===== src/rtl/hp_pkg.sv =====
// Shared constants and helpers for the host-to-parasite byte quad.
package hp_pkg;

   localparam int unsigned HP_R1       = 0;
   localparam int unsigned HP_R2       = 1;
   localparam int unsigned HP_R3       = 2;
   localparam int unsigned HP_R4       = 3;
   localparam int unsigned HP_NREG     = 4;
   localparam int unsigned HP_R3_DEPTH = 2;

   // Isolates the lowest set bit so multi-hot selects act on one register only.
   function automatic logic [HP_NREG-1:0] hp_lowest(input logic [HP_NREG-1:0] sel);
      return sel & (~sel + {{(HP_NREG-1){1'b0}}, 1'b1});
   endfunction

endpackage


===== src/rtl/hp_bytequad_if.sv =====
// Host write bus, parasite read bus, mode/enable controls and status of the byte quad.
interface hp_bytequad_if;
   import hp_pkg::*;

   logic               h_we;
   logic [HP_NREG-1:0] h_selectData;
   logic [7:0]         h_data;
   logic               p_rd;
   logic [HP_NREG-1:0] p_selectData;
   logic               one_byte_mode;
   logic               irq_en_r1;
   logic               irq_en_r4;
   logic               nmi_en;
   logic [7:0]         p_data;
   logic [HP_NREG-1:0] p_data_available;
   logic [HP_NREG-1:0] h_full;
   logic               p_irq;
   logic               p_nmi;

   modport master (
      output h_we, h_selectData, h_data, p_rd, p_selectData,
             one_byte_mode, irq_en_r1, irq_en_r4, nmi_en,
      input  p_data, p_data_available, h_full, p_irq, p_nmi
   );

   modport slave (
      input  h_we, h_selectData, h_data, p_rd, p_selectData,
             one_byte_mode, irq_en_r1, irq_en_r4, nmi_en,
      output p_data, p_data_available, h_full, p_irq, p_nmi
   );

endinterface


===== src/rtl/hp_reg3_fifo.sv =====
// Tube R3: two-entry FIFO whose available/full thresholds depend on one_byte_mode.
module hp_reg3_fifo
   import hp_pkg::*;
(
   input  logic       clk,
   input  logic       rst,
   input  logic       one_byte_mode,
   input  logic       push_req,
   input  logic [7:0] push_data,
   input  logic       pop_req,
   output logic [7:0] rd_data,
   output logic       avail,
   output logic       full
);

   logic [7:0] mem [HP_R3_DEPTH];
   logic       rd_ptr;
   logic       wr_ptr;
   logic [1:0] count;
   logic       mode_q;
   logic       flush;
   logic       push;
   logic       pop;

   always_comb begin
      flush = one_byte_mode != mode_q;
      avail = one_byte_mode ? (count != 2'd0) : (count == 2'(HP_R3_DEPTH));
      full  = avail;
      // Draining is allowed whenever a byte is held, so a two-byte transfer
      // empties completely even though avail drops after the first read.
      pop   = pop_req & (count != 2'd0);
      push  = push_req & (~full | pop) & ~flush;
      rd_data = mem[rd_ptr];
   end

   always_ff @(posedge clk) begin
      if (rst) begin
         for (int unsigned i = 0; i < HP_R3_DEPTH; i++) mem[i] <= '0;
         rd_ptr <= 1'b0;
         wr_ptr <= 1'b0;
         count  <= '0;
         mode_q <= one_byte_mode;
      end else begin
         mode_q <= one_byte_mode;
         if (flush) begin
            rd_ptr <= 1'b0;
            wr_ptr <= 1'b0;
            count  <= '0;
         end else begin
            if (push) begin
               mem[wr_ptr] <= push_data;
               wr_ptr      <= ~wr_ptr;
            end
            if (pop) rd_ptr <= ~rd_ptr;
            count <= count + {1'b0, push} - {1'b0, pop};
         end
      end
   end

endmodule


===== src/rtl/hp_bytequad.sv =====
// Host-to-parasite byte quad: R1/R2/R4 single-byte latches, R3 FIFO, parasite IRQ/NMI.
module hp_bytequad
   import hp_pkg::*;
(
   input  logic          h_phi2,
   input  logic          h_rst,
   hp_bytequad_if.slave  bus
);

   logic [HP_NREG-1:0]      wsel;
   logic [HP_NREG-1:0]      rsel_lo;
   logic [HP_NREG-1:0]      rsel;
   logic [HP_NREG-1:0]      avail;
   logic [HP_NREG-1:0]      full;
   logic [HP_NREG-1:0][7:0] rdat;
   logic [7:0]              pdata;

   assign wsel    = hp_lowest(bus.h_selectData) & {HP_NREG{bus.h_we}};
   assign rsel_lo = hp_lowest(bus.p_selectData);
   assign rsel    = rsel_lo & {HP_NREG{bus.p_rd}};

   for (genvar gi = 0; gi < HP_NREG; gi++) begin : g_reg
      if (gi == HP_R3) begin : g_r3
         hp_reg3_fifo u_r3 (
            .clk           (h_phi2),
            .rst           (h_rst),
            .one_byte_mode (bus.one_byte_mode),
            .push_req      (wsel[gi]),
            .push_data     (bus.h_data),
            .pop_req       (rsel[gi]),
            .rd_data       (rdat[gi]),
            .avail         (avail[gi]),
            .full          (full[gi])
         );
      end else begin : g_lat
         logic       valid_q;
         logic [7:0] data_q;
         logic       pop;
         logic       push;

         // A pop in the same cycle frees the slot, so a full latch still takes the new byte.
         assign pop  = rsel[gi] & valid_q;
         assign push = wsel[gi] & (~valid_q | pop);

         always_ff @(posedge h_phi2) begin
            if (h_rst) begin
               valid_q <= 1'b0;
               data_q  <= '0;
            end else if (push) begin
               valid_q <= 1'b1;
               data_q  <= bus.h_data;
            end else if (pop) begin
               valid_q <= 1'b0;
            end
         end

         assign avail[gi] = valid_q;
         assign full[gi]  = valid_q;
         assign rdat[gi]  = data_q;
      end
   end

   always_comb begin
      pdata = '0;
      for (int unsigned i = 0; i < HP_NREG; i++) begin
         if (rsel_lo[i]) pdata = rdat[i];
      end
   end

   assign bus.p_data           = pdata;
   assign bus.p_data_available = avail;
   assign bus.h_full           = full;
   assign bus.p_irq            = (bus.irq_en_r1 & avail[HP_R1]) | (bus.irq_en_r4 & avail[HP_R4]);
   assign bus.p_nmi            = bus.nmi_en & avail[HP_R3];

endmodule


===== src/flat_wrapper.sv =====
// flat-port wrapper written by rule: the top's interface ports become plain ports
module hp_bytequad_flat import hp_pkg::*;
  (h_phi2, h_rst, bus_h_we, bus_h_selectData, bus_h_data, bus_p_rd, bus_p_selectData, bus_one_byte_mode, bus_irq_en_r1, bus_irq_en_r4, bus_nmi_en, bus_p_data, bus_p_data_available, bus_h_full, bus_p_irq, bus_p_nmi);
  hp_bytequad_if bus_i ();
  input  logic h_phi2;
  input  logic h_rst;
  input wire logic [$bits(bus_i.h_we)-1:0] bus_h_we;
  input wire logic [$bits(bus_i.h_selectData)-1:0] bus_h_selectData;
  input wire logic [$bits(bus_i.h_data)-1:0] bus_h_data;
  input wire logic [$bits(bus_i.p_rd)-1:0] bus_p_rd;
  input wire logic [$bits(bus_i.p_selectData)-1:0] bus_p_selectData;
  input wire logic [$bits(bus_i.one_byte_mode)-1:0] bus_one_byte_mode;
  input wire logic [$bits(bus_i.irq_en_r1)-1:0] bus_irq_en_r1;
  input wire logic [$bits(bus_i.irq_en_r4)-1:0] bus_irq_en_r4;
  input wire logic [$bits(bus_i.nmi_en)-1:0] bus_nmi_en;
  output wire logic [$bits(bus_i.p_data)-1:0] bus_p_data;
  output wire logic [$bits(bus_i.p_data_available)-1:0] bus_p_data_available;
  output wire logic [$bits(bus_i.h_full)-1:0] bus_h_full;
  output wire logic [$bits(bus_i.p_irq)-1:0] bus_p_irq;
  output wire logic [$bits(bus_i.p_nmi)-1:0] bus_p_nmi;
  assign bus_i.h_we = bus_h_we;
  assign bus_i.h_selectData = bus_h_selectData;
  assign bus_i.h_data = bus_h_data;
  assign bus_i.p_rd = bus_p_rd;
  assign bus_i.p_selectData = bus_p_selectData;
  assign bus_i.one_byte_mode = bus_one_byte_mode;
  assign bus_i.irq_en_r1 = bus_irq_en_r1;
  assign bus_i.irq_en_r4 = bus_irq_en_r4;
  assign bus_i.nmi_en = bus_nmi_en;
  assign bus_p_data = bus_i.p_data;
  assign bus_p_data_available = bus_i.p_data_available;
  assign bus_h_full = bus_i.h_full;
  assign bus_p_irq = bus_i.p_irq;
  assign bus_p_nmi = bus_i.p_nmi;
  hp_bytequad u_core (.h_phi2(h_phi2), .h_rst(h_rst), .bus(bus_i));
endmodule

===== config.mk =====
export PLATFORM = ihp-sg13g2
export DESIGN_NAME = hp_bytequad_flat
export DESIGN_NICKNAME = d
export VERILOG_FILES = /design/src/rtl/hp_pkg.sv /design/src/rtl/hp_bytequad_if.sv /design/src/rtl/hp_reg3_fifo.sv /design/src/rtl/hp_bytequad.sv /design/src/flat_wrapper.sv
export SDC_FILE = /design/constraint.sdc
export NUM_CORES = 1
export LEC_CHECK = 0
export ABC_AREA = 1
export BUFFER_PORTS_ARGS = -buffer_cell sg13g2_buf_2
export CORE_MARGIN = 20
export CORE_UTILIZATION = 45
export CTS_BUF_LIST = sg13g2_buf_8
export DETAILED_ROUTE_END_ITERATION = 10
export PLACE_DENSITY_LB_ADDON = 0.15
export SYNTH_ARGS = -nofsm -noshare
export SYNTH_HDL_FRONTEND = slang
export SYNTH_SLANG_ARGS = --single-unit

===== constraint.sdc =====
create_clock -name h_phi2 -period 0.92 [get_ports h_phi2]
set_input_delay 0 -clock h_phi2 [delete_from_list [all_inputs] [get_ports h_phi2]]
set_output_delay 0 -clock h_phi2 [all_outputs]
set_load 0.01 [all_outputs]

## Yosys cells after proc, flatten, opt, wreduce, memory -nomap -nowiden

Memories as Yosys holds them, arrays and structs flattened. A register that Yosys moved wholly into a read port is not among the register bits.
Cells that the tools add are included.

- Bits in registers: 32
- RAM bits: 16
- Bits of input ports: 24
- Output and inout bits: 18
- Logic and storage cells: 75
- Memories kept: 1

- Add/sub/neg operators: 4
- Equal/unequal tests: 2
- Mux-type cells: 22
- Bitwise gates (word level): 30
- Reductions and logical operators: 6

Memory list:

| name | words | bits a word | read ports | clocked after memory_dff | wr ports | RTL line | RTL |
|---|---|---|---|---|---|---|---|
| u_core.g_reg[2].g_r3.u_r3.mem | 2 | 8 | 1 | 1 | 2 | hp_reg3_fifo.sv:16 | `logic [7:0] mem [HP_R3_DEPTH];` |

Operator list:

| kind | count |
|---|---|
| $mux 8 | 5 |
| $mux 1 | 17 |
| $and 4x4->4 | 4 |
| $and 1x1->1 | 12 |
| $add 4x1->4 const B | 2 |
| $not 4->4 | 2 |
| $reduce_bool 2->1 | 4 |
| $reduce_or 8->1 | 1 |
| $not 1->1 | 7 |
| $or 1x1->1 | 5 |
| $add 2x1->2 | 1 |
| $eq 2x2->1 const B | 1 |
| $reduce_or 2->1 | 1 |
| $sub 2x1->2 | 1 |
| $ne 1x1->1 | 1 |

## Logic depth before layout (Yosys ltp)

Gate-level depths: netlist of run 1.

- Word-level depth: 14
- Mapped depth: 11

## Cells and area by module

From an unflattened synthesis of run 1, not the netlist that was laid out.

- Cells, all modules: 327
- Area, all modules: 4858.9 um^2

By module, submodules not included:

| module | times used | cells an instance | area an instance (um^2) | sequential area each (um^2) |
|---|---|---|---|---|
| hp_bytequad | 1 | 211 | 2861.2 | 1322.7 |
| hp_reg3_fifo | 1 | 116 | 1997.7 | 1077.8 |

## Worst setup path before layout of run 1

OpenSTA, ideal clock, no wires.

- Path type: register to register
- Start: register u_core.g_reg[2].g_r3.u_r3.count[0]
- End: memory u_core.g_reg[2].g_r3.u_r3.mem[0][0]
- Data arrival time: 0.826 ns
- Path slack: -0.028 ns
- Stages on the path, launching flop included: 9
- Period minus slack after synthesis: 0.948 ns
- Path through: dfrbpq_1 > nor2_1 > nor2_1 > nand2_1 > nand2_1 > nor3_2 > nor2_2 > nand2_1 > o21ai_1

RTL lines:

| what | RTL line | RTL |
|---|---|---|
| start: declaration | hp_reg3_fifo.sv:19 | `logic [1:0] count;` |
| start signal: assignment | hp_reg3_fifo.sv:55 | `count <= count + {1'b0, push} - {1'b0, pop};` |
| end: declaration | hp_reg3_fifo.sv:16 |  |

==> metrics, run 1 <==
final design instance area without fill 5860 um^2; Tightest Pin Transition 0.216 ns; Horiz. Die Dim 140 um; status finished with violations; overall power after layout 4.57 mW; number of rows in the core area 25; cell family with the largest share of critical-path delay simple AND/OR/NAND/NOR gates; floorplan core area 9390 um^2; maximum achievable frequency 1030 MHz; worst-case reg-to-reg path depth 8; pins over their fanout limit 0; Yosys cell types 24; Peak VDD IR 8860 uV; setup slack of the critical path after layout -0.0546 ns; slew margin rel. 91.4%; length of the first detailed-routing pass in iterations 4; RSZ-0062 raised after global routing yes; worst stage delay on the critical path 0.17 ns; final-stage net count 456; Top-Level Pins 42; path type of the worst min-delay path in -> reg; die boundary height 140 um; worst slack on hold paths 0.0249 ns; cell area after synthesis 4500 um^2; source-to-sink clock delay at the later pin of the worst-skew pair 0.17 ns; total buffers and inverters traversed by the critical path 1; CP Max Fanout 7; maximum buffer depth of the clock tree 2; CP Data Required Time 0.97 ns; Final ANT Viol Nets 0; crit-path cells xor2_1, nor2_2, nand2_2, nor3_2, nor2_2, buf_8, nand2_2, o21ai_1; Arr. time, crit path 1.02 ns; Final setup violation count 18; type of element capturing the critical path register; total power per unit cell area 780 nW/um^2; number of buffer cells added on primary ports 41; endpoint of the worst register-to-register path u_core.g_reg[2].g_r3.u_r3.mem[1][4]; origin of the critical flop-to-flop path u_core.g_reg[2].g_r3.u_r3.mode_q; WHS Endpoint u_core.g_reg[3].g_lat.valid_q; effective utilization at floorplan 47.9%; number of synthesis warnings 1; total via count in the routed design 2161; kind of critical path reg -> reg; failing checks setup timing; WL/cell 19.6 um; TritonCTS clock tree built; GR Util All Layers 6.17%; worst-case register-to-register setup slack -0.05 ns; cell internal power dissipation 3.83 mW; count of max-cap constraint violations 0; Post-Route Utilization 62.4%; fraction of the cycle the final worst path needs 106%; Worst path slowest cell sg13g2_dfrbpq_1; overall overflow remaining after global route 0; Clock Root Buffer sg13g2_buf_8; initial antenna violation count 0; Gate Count Post-Synth 305; via density per instance 4.95; DRC violation total after the first TritonRoute iteration 82; Worst Skew 0.00150 ns; Clk pwr share 28.1%; Logic pwr share 6.7%; routability congestion estimate from global placement 0.563; flip-flop and latch count after synthesis 49; clock buffer count from CTS 9; area overhead of the layout relative to synthesis 30.4%; maximum level of the CTS H-tree 3; final count of hold timing violations 0; net switching power 0.745 mW; fraction of final layout cells sized beyond drive strength 1 23.8%; final number of max-transition violations 0; clock edge transition at the registers on the reported setup and hold paths 0.03 ns; detailed placer's ending HPWL 6610 um; Sw Ratio 16.3%; n_diodes 0; relative contribution of sequential cells to total power 65.2%; number of global-route vias before repair 2273; largest net degree at the start of global routing 9; die area 19600 um^2; DRC viols 0; total placed instance area 5360 um^2; start point of the worst min-delay path h_rst; Seq/Total Area, Yosys 53.4%; final worst path period need 0.975 ns; synthesized area per cell 14.7 um^2; first-pass GRT wire length 13600 um; tap cells 0; Leak Pwr 248 nW; number of sinks handled by clock tree synthesis 49; Worst Setup Start Kind register; sum of routed wire length over all layers 8560 um; depth of the worst hold-timing path 2
-- registers in the layout, summed over array words and instances, names as in the netlist, named ones only --
signal	cells
u_core.g.g_r3.u_r3.mode_q	1
u_core.g.g_r3.u_r3.wr_ptr	1
u_core.g.g_lat.data_q	24
u_core.g.g_r3.u_r3.rd_ptr	1
u_core.g.g_r3.u_r3.mem	16
u_core.g.g_r3.u_r3.count	2
u_core.g.g_lat.valid_q	3
-- worst max path at each step --
stage	endpoint	cells past startpoint	slack, ns	startpoint
after detailed placement	u_core.g_reg[2].g_r3.u_r3.mem[1][4]	6	-0.08	u_core.g_reg[2].g_r3.u_r3.mode_q
after CTS	u_core.g_reg[2].g_r3.u_r3.mem[0][4]	7	-0.04	u_core.g_reg[2].g_r3.u_r3.mode_q
final	u_core.g_reg[2].g_r3.u_r3.mem[1][4]	8	-0.05	u_core.g_reg[2].g_r3.u_r3.mode_q
after global placement	u_core.g_reg[2].g_r3.u_r3.mem[0][3]	6	-0.05	u_core.g_reg[2].g_r3.u_r3.mode_q
after floorplan	u_core.g_reg[2].g_r3.u_r3.mem[0][0]	9	0.006	u_core.g_reg[2].g_r3.u_r3.count[0]
after global routing	u_core.g_reg[2].g_r3.u_r3.mem[0][4]	7	-0.15	u_core.g_reg[2].g_r3.u_r3.mode_q
-- cells by family after synthesis --
logic type / Yosys count / synth area share (%)
xor gates and xnor gates: 2 / 0.646
other: 1 / 0.161
AOI/OAI and AO/OA: 85 / 17.2
and+or+nand+nor: 102 / 19.2
buffers and inverters: 66 / 9.36
DFF: 49 / 53.4
-- area by class of cell --
class / count / area (um^2)
tie cells: 49 / 356
clock inverters: 7 / 38.1
clock buffers: 9 / 212
multi-input cells: 189 / 1750
flip-flops and latches: 49 / 2410
repair buffers: 86 / 826
inverters: 48 / 272
fillers: 521 / 3530
-- routing by layer --
metal   up-vias  part of all wire [%]  routed length [um]  GRT usage, %
Metal1     1231                     -                   -             -
Metal5        -                     0                   0             0
Metal4        0                   1.6                 138             0
Metal3       16                    44                3780          10.0
Metal2      914                    54                4640          15.3
-- cells in the final DEF (no fill, tap or decap), drive strengths merged --
cell,Yosys,final
and2,1,1
o21ai,52,52
a21oi,31,31
buf,18,94
nand2,51,51
nand4,7,7
dfrbpq,49,49
nor2,12,12
inv,48,55
a22oi,2,2
dlygate4sd3,0,1
nand3,9,9
nor3,4,4
nor2b,1,1
xnor2,1,1
xor2,1,1
nand2b,17,17
tiehi,1,49
-- power groups by stage --
| stage | Clock, mW | Combinational, mW | Sequential, mW |
|---|---|---|---|
| 6_report | 1.29 | 0.305 | 2.98 |
| 5_1_grt | 1.39 | 0.341 | 2.98 |
| 4_1_cts | 1.32 | 0.288 | 2.98 |
| 3_5_place_dp | 0 | 0.281 | 3.01 |
| 3_3_place_gp | 0 | 0.276 | 3.00 |
| 2_1_floorplan | 0 | 0.154 | 3.00 |
-- per-stage QoR --
stage / std cells / TNS, ns / setup WS [ns]
after floorplan: 353 / 0 / 0.00636
after global placement: 406 / -0.446 / -0.0461
after detailed placement: 406 / -1.10 / -0.0822
after CTS: 428 / -0.381 / -0.0399
after global routing: 437 / -2.71 / -0.149
final: 437 / -0.582 / -0.0546
-- timing repair --
action	CTS	global route
hold buffers	1	0
cloned	0	0
resized for setup	13	20
setup buffers	5	9
endpoints found under the hold margin	1	0
setup endpoints to repair	25	36
pin swaps	3	12
-- synthesized netlist by cell type --
cell | n | share of area [%]
sg13g2_nor3_1 | 1 | 0.20
sg13g2_xnor2_1 | 1 | 0.32
sg13g2_buf_2 | 1 | 0.20
sg13g2_inv_1 | 46 | 5.6
sg13g2_nand3_1 | 9 | 1.8
sg13g2_nor2_2 | 4 | 0.97
sg13g2_nor3_2 | 3 | 1.1
sg13g2_nand2_1 | 50 | 8.1
sg13g2_and2_1 | 1 | 0.20
sg13g2_tiehi | 1 | 0.16
sg13g2_nor2b_1 | 1 | 0.20
sg13g2_xor2_1 | 1 | 0.32
sg13g2_dfrbpq_1 | 49 | 53
sg13g2_nand4_1 | 7 | 1.7
sg13g2_nand2b_1 | 17 | 3.4
sg13g2_buf_4 | 1 | 0.32
sg13g2_nor2_1 | 8 | 1.3
sg13g2_inv_2 | 2 | 0.32
sg13g2_o21ai_1 | 52 | 10
sg13g2_buf_1 | 15 | 2.4
sg13g2_nand2_2 | 1 | 0.24
sg13g2_a22oi_1 | 2 | 0.48
sg13g2_a21oi_1 | 31 | 6.3
sg13g2_buf_8 | 1 | 0.52
Note: power is estimated with default switching activity, not from simulation.
==> run 2, diff against run 1 <==
Settings changed: CORE_ASPECT_RATIO set to 0.6, CORE_UTILIZATION 45 to 40.
Clock period 0.92 ns to 1 ns, I/O delays scaled along.
==> run 2 against run 1 <==
Against the previous run:
- the flow still finishes with violations (setup timing)
- hold slack better by 0.023 ns
- final cell count down 2.1%
- count of clock-buffer cells in the layout unchanged
- non-clock buffer count down 9
- via count unchanged
- worst setup slack worse by 0.023 ns
- clock power down 7%
- wire length up 0.53%
- register-to-register slack worse by 0.02 ns
- core utilization down 8.9 points
- combinational power down 9.5%
- critical path type unchanged
==> metrics, run 2 (same netlist as run 1, synthesis figures left out) <==
Final ANT Viol Nets 0; total power per unit cell area 729 nW/um^2; CP Max Fanout 8; overall overflow remaining after global route 0; WL/cell 20.1 um; final-layout setup total negative slack -0.528 ns; area overhead of the layout relative to synthesis 28.8%; total via count in the routed design 2161; status finished with violations; setup slack of the critical path after layout -0.0774 ns; final worst path period need 1.08 ns; CP Data Required Time 1.06 ns; fraction of final layout cells sized beyond drive strength 1 21.3%; sum of routed wire length over all layers 8610 um; sequential standard cell area 2400 um^2; maximum level of the CTS H-tree 3; source-to-sink clock delay at the later pin of the worst-skew pair 0.18 ns; fraction of the cycle the final worst path needs 108%; DRC violation total after the first TritonRoute iteration 51; flip-flop count of the largest register, all copies and words added 24; combined area of the multi-input logic cells 1730 um^2; DRC viols 0; Non-Filler Instances 428; final-stage net count 447; type of element capturing the critical path register; path type of the worst min-delay path in -> reg; number of buffer cells added on primary ports 41; number of fillers in the final layout 632; Top-Level Pins 42; clock edge transition at the registers on the reported setup and hold paths 0.03 ns; dpl cells 401; count of max-cap constraint violations 0; first-pass GRT wire length 13300 um; RSZ-0062 raised after global routing yes; Worst Skew 0.00182 ns; worst slack on hold paths 0.0480 ns; Clock Root Buffer sg13g2_buf_8; floorplan core area 10800 um^2; clock buffer count from CTS 9; failing checks setup timing; routability congestion estimate from global placement 0.569; Final setup violation count 9; initial antenna violation count 0; register bank with the most flops u_core.g.g_lat.data_q; Largest regs u_core.g.g_lat.data_q x24, u_core.g.g_r3.u_r3.mem x16, u_core.g.g_lat.valid_q x3; slew margin rel. 90.4%; via density per instance 5.05; final design instance area without fill 5790 um^2; kind of critical path reg -> reg; number of sinks handled by clock tree synthesis 49; final count of hold timing violations 0; Leak Pwr 343 nW; largest net degree at the start of global routing 9; Horiz. Die Dim 177 um; total placed instance area 5310 um^2; GR Util All Layers 5.61%; n_diodes 0; die area 21600 um^2; number of global-route vias before repair 2248; die boundary height 122 um; Peak VDD IR 19300 uV; maximum achievable frequency 928 MHz; overall power after layout 4.22 mW; pins over their fanout limit 0; detailed placer's ending HPWL 6710 um; TritonCTS clock tree built; Post-Route Utilization 53.5%; tap cells 0; maximum buffer depth of the clock tree 2; final number of max-transition violations 0; most frequent cells in the layout sg13g2_o21ai_1, sg13g2_inv_1, sg13g2_tiehi, sg13g2_dfrbpq_1, sg13g2_buf_2; Tightest Pin Transition 0.241 ns; effective utilization at floorplan 41.5%; number of rows in the core area 21; length of the first detailed-routing pass in iterations 4; Arr. time, crit path 1.14 ns; Worst Setup Start Kind register; Post-Place Worst Slack -0.00405 ns
## run 2: changes by cell type in the layout (fill, tap and decap cells not counted), moves of 2 or more
cell             previous run  this run
sg13g2_nand2_1             37        41
sg13g2_nand2_2             14        10
sg13g2_inv_2                3         0
sg13g2_buf_1               28        21
sg13g2_inv_4                1         3
sg13g2_dfrbpq_2             5         2
sg13g2_buf_2               49        45
sg13g2_dfrbpq_1            44        47
## run 2: where the power goes
part	total (mW)	internal, mW	switching, mW
logic	0.276	0.112	0.164
clock network	1.20	0.684	0.521
registers	2.74	2.72	0.0191
## run 2: what timing repair did
item                       4_1_cts  5_1_grt
pin swaps                        2       11
resized for setup                2       25
hold buffers                     2        0
setup buffers                    1        8
setup endpoints to repair       20       31
hold endpoints to repair         4        0
## run 2: worst paths after layout
kind | start | endpoint | slack, ns | cells past startpoint
setup / recovery | u_core.g_reg[2].g_r3.u_r3.mode_q | u_core.g_reg[2].g_r3.u_r3.mem[1][1] | -0.08 | 9
hold / removal | bus_h_data[5] | u_core.g_reg[3].g_lat.data_q[5] | 0.05 | 3
setup reg to reg | u_core.g_reg[2].g_r3.u_r3.mode_q | u_core.g_reg[2].g_r3.u_r3.mem[1][1] | -0.08 | 9
hold reg to reg | u_core.g_reg[2].g_r3.u_r3.mem[1][6] | u_core.g_reg[2].g_r3.u_r3.mem[1][6] | 0.29 | 2
## run 2: layout make-up
class                           instances  area share (%)
Tie cell                               49            6.14
Clock inverter                          7           0.658
Sequential cell                        49            41.5
Inverter                               48            4.79
Timing Repair Buffer                   77            13.4
Clock buffer                            9            3.67
Multi-Input combinational cell        189            29.8
## run 2: metal layers
layer | wire length (um) | GRT usage [%]
Metal4 | 87 | 0
Metal5 | 0 | 0
Metal3 | 4610 | 11.1
Metal2 | 3910 | 11.3
## run 2: critical path, stage by stage, from the launching register on
cell	delay, ns
sg13g2_dfrbpq_1	0.17
sg13g2_xor2_1	0.11
sg13g2_nor2_2	0.09
sg13g2_nand2_2	0.08
sg13g2_buf_2	0.09
sg13g2_nor3_2	0.15
sg13g2_nor2_2	0.08
sg13g2_buf_8	0.09
sg13g2_nand2_1	0.04
sg13g2_o21ai_1	0.05
==> run 3, diff against run 2 <==
Settings changed: ABC_AREA 1 to not set, CTS_BUF_LIST sg13g2_buf_8 to not set, SLEW_MARGIN set to 20.
==> run 3 against run 2 <==
Against the previous run:
- the run still ends with setup timing unresolved
- clock power down 32%
- critical path depth down 3
- die area up 2.0%
- worst setup slack worse by 0.033 ns
- combinational power up 13%
- non-clock buffer count up 20
- final cell count down 3.5%
- core utilization up 0.70 points
- critical endpoint is now u_core.g_reg[2].g_r3.u_r3.mem[0][4]
- largest cell class unchanged
- largest power group unchanged
==> metrics, run 3 <==
count of max-cap constraint violations 0; most frequent cells in the layout sg13g2_tiehi, sg13g2_buf_2, sg13g2_dfrbpq_1, sg13g2_nand2_1, sg13g2_a21oi_1; Horiz. Die Dim 179 um; dominant cell by count in the synthesized netlist sg13g2_dfrbpq_1; setup slack of the critical path after layout -0.110 ns; die area 22000 um^2; final-stage net count 432; flip-flop count of the largest register, all copies and words added 24; endpoint of the worst register-to-register path u_core.g_reg[2].g_r3.u_r3.mem[0][4]; Seq/Total Area, Yosys 52.0%; total placed instance area 5430 um^2; Final ANT Viol Nets 0; Peak VDD IR 19700 uV; maximum buffer depth of the clock tree 2; DRC viols 0; worst-case register-to-register setup slack -0.11 ns; length of the first detailed-routing pass in iterations 4; floorplan core area 11000 um^2; tap cells 0; cell area after synthesis 4620 um^2; path type of the worst min-delay path in -> reg; layer carrying the most global-route usage Metal2; Arr. time, crit path 1.22 ns; biggest area contributors in the synthesized netlist sg13g2_dfrbpq_1, sg13g2_mux2_1, sg13g2_a21oi_1, sg13g2_nand2_1, sg13g2_nor2b_1; worst stage delay on the critical path 0.20 ns; kind of critical path reg -> reg; most frequent cells after synthesis sg13g2_dfrbpq_1, sg13g2_nand2_1, sg13g2_a21oi_1, sg13g2_nor2b_1, sg13g2_mux2_1; pins over their fanout limit 0; combined area of the multi-input logic cells 2060 um^2; end point of the critical path u_core.g_reg[2].g_r3.u_r3.mem[0][4]; source-to-sink clock delay at the later pin of the worst-skew pair 0.24 ns; final worst path period need 1.11 ns; overall overflow remaining after global route 0; first-pass GRT wire length 14000 um; Post-Place Worst Slack -0.0670 ns; Tightest Pin Transition 0.187 ns; most common cell type on the critical path sg13g2_mux2_1; GR Util All Layers 5.68%; leading area contributor after synthesis sg13g2_dfrbpq_1; overall power after layout 3.82 mW; maximum achievable frequency 901 MHz; origin of the critical flop-to-flop path u_core.g_reg[2].g_r3.u_r3.count[0]; fraction of post-synthesis cell area in the top cell type by area 52.0%; fraction of the cycle the final worst path needs 111%; via density per instance 5.07; largest net degree at the start of global routing 9; number of synthesis warnings 1; dominant synthesized flop cell sg13g2_dfrbpq_1; Worst path slowest cell sg13g2_dfrbpq_2; Metal2 track demand over resource in global routing 12.2%; crit-path cells mux2_1, o21ai_1, nand3b_1, buf_8, mux2_1, nor2b_2; final design instance area without fill 5950 um^2; Yosys cell types 27; slew margin rel. 92.5%; final count of hold timing violations 0; Final setup violation count 19; DRC violation total after the first TritonRoute iteration 53; worst slack on hold paths 0.0407 ns; type of element capturing the critical path register; status finished with violations; relative contribution of sequential cells to total power 70.7%; Metal4 usage 0%; total via count in the routed design 2094; clock buffer count from CTS 9; synthesized area per cell 16.8 um^2; Clk pwr share 21.2%; Worst Skew 0.00591 ns; number of rows in the core area 21; Gate Count Post-Synth 275; clock edge transition at the registers on the reported setup and hold paths 0.05 ns; total power per unit cell area 643 nW/um^2; most common cell after layout, fill and taps aside sg13g2_tiehi; Sw Ratio 16.6%; Leak Pwr 339 nW; initial antenna violation count 0; dpl cells 376; TritonCTS clock tree built; RSZ-0062 raised after global routing yes; Worst Setup Start Kind register; Logic pwr share 8.1%; Clock Root Buffer sg13g2_buf_4; WL/cell 22.1 um; fraction of final layout cells sized beyond drive strength 1 17.7%; n_diodes 0; sum of routed wire length over all layers 9130 um; Non-Filler Instances 413; Post-Route Utilization 54.2%; Top-Level Pins 42; Largest regs u_core.g.g_lat.data_q x24, u_core.g.g_r3.u_r3.mem x16, u_core.g.g_lat.valid_q x3; maximum level of the CTS H-tree 3; number of fillers in the final layout 623; flip-flop and latch count after synthesis 49; number of buffer cells added on primary ports 41; Critical path origin u_core.g_reg[2].g_r3.u_r3.count[0]; detailed placer's ending HPWL 7080 um; sequential standard cell area 2400 um^2; die boundary height 123 um; register bank with the most flops u_core.g.g_lat.data_q; fraction of Metal3 tracks used by global routing 10.6%; cell internal power dissipation 3.19 mW; final number of max-transition violations 0; final-layout setup total negative slack -1.47 ns; routability congestion estimate from global placement 0.456; worst-case reg-to-reg path depth 6; failing checks setup timing; effective utilization at floorplan 42.1%; area overhead of the layout relative to synthesis 28.8%; number of global-route vias before repair 2233; CP Data Required Time 1.11 ns; net switching power 0.636 mW; CP Max Fanout 8; number of sinks handled by clock tree synthesis 49
-- run 3: changes by cell type after synthesis, sizes merged, moves of 9 or more --
cell   delta
nand2     -9
a21oi     +9
inv      -45
o21ai    -43
mux2     +25
nor2b    +29
-- run 3: power by group through the flow --
stage	sequential (mW)	combinational (mW)	clock, mW
after detailed placement	2.74	0.267	0
final	2.70	0.311	0.810
after global routing	2.70	0.344	0.913
after global placement	2.74	0.266	0
after floorplan	2.74	0.151	0
after CTS	2.70	0.304	0.835
-- run 3: area by class of cell --
cell class | count | area share (%)
Inverter | 3 | 0.274
Clock buffer | 9 | 2.20
Multi-Input combinational cell | 199 | 34.6
Timing Repair Buffer | 97 | 15.9
Clock inverter | 7 | 0.640
Tie cell | 49 | 5.98
Sequential cell | 49 | 40.4
-- run 3: cell families after synthesis --
group                  share of synthesized area, %
AO/OA/AOI/OAI                                  12.4
XOR/XNOR                                      0.628
buffers and inverters                          4.40
flip-flops                                     52.0
multiplexers                                   9.82
other                                         0.157
AND/OR/NAND/NOR                                20.7
-- run 3: worst max-delay path, delay by kind of cell (launching register included) --
family	cells	cell delay, ns
DFF	1	0.20
AOI/OAI and AO/OA	1	0.08
buffers and inverters	1	0.13
muxes	2	0.29
and+or+nand+nor	2	0.28
-- run 3: worst min path at each step --
stage / from / to / cells past startpoint
floorplan: bus_one_byte_mode / u_core.g_reg[2].g_r3.u_r3.mode_q / 0
global placement: bus_one_byte_mode / u_core.g_reg[2].g_r3.u_r3.mode_q / 1
detailed placement: bus_one_byte_mode / u_core.g_reg[2].g_r3.u_r3.mode_q / 1
CTS: bus_one_byte_mode / u_core.g_reg[2].g_r3.u_r3.mode_q / 1
global route: h_rst / u_core.g_reg[2].g_r3.u_r3.wr_ptr / 3
finish: h_rst / u_core.g_reg[2].g_r3.u_r3.wr_ptr / 3
-- run 3: what timing repair did --
item                                    in CTS  in global routing
hold endpoints to repair                    28                  1
endpoints found under the setup margin      26                 27
hold buffers                                13                  1
pin swaps                                    5                  4
gates resized for setup                      7                  9
setup buffers                                8                  3
-- run 3: per-layer routing --
metal   wire length, um  share of wire, %  up-vias
Metal1                -                 -     1178
Metal2             4450                49      901
Metal3             4590                50       15
Metal4               84              0.92        0
Metal5                0                 0        -
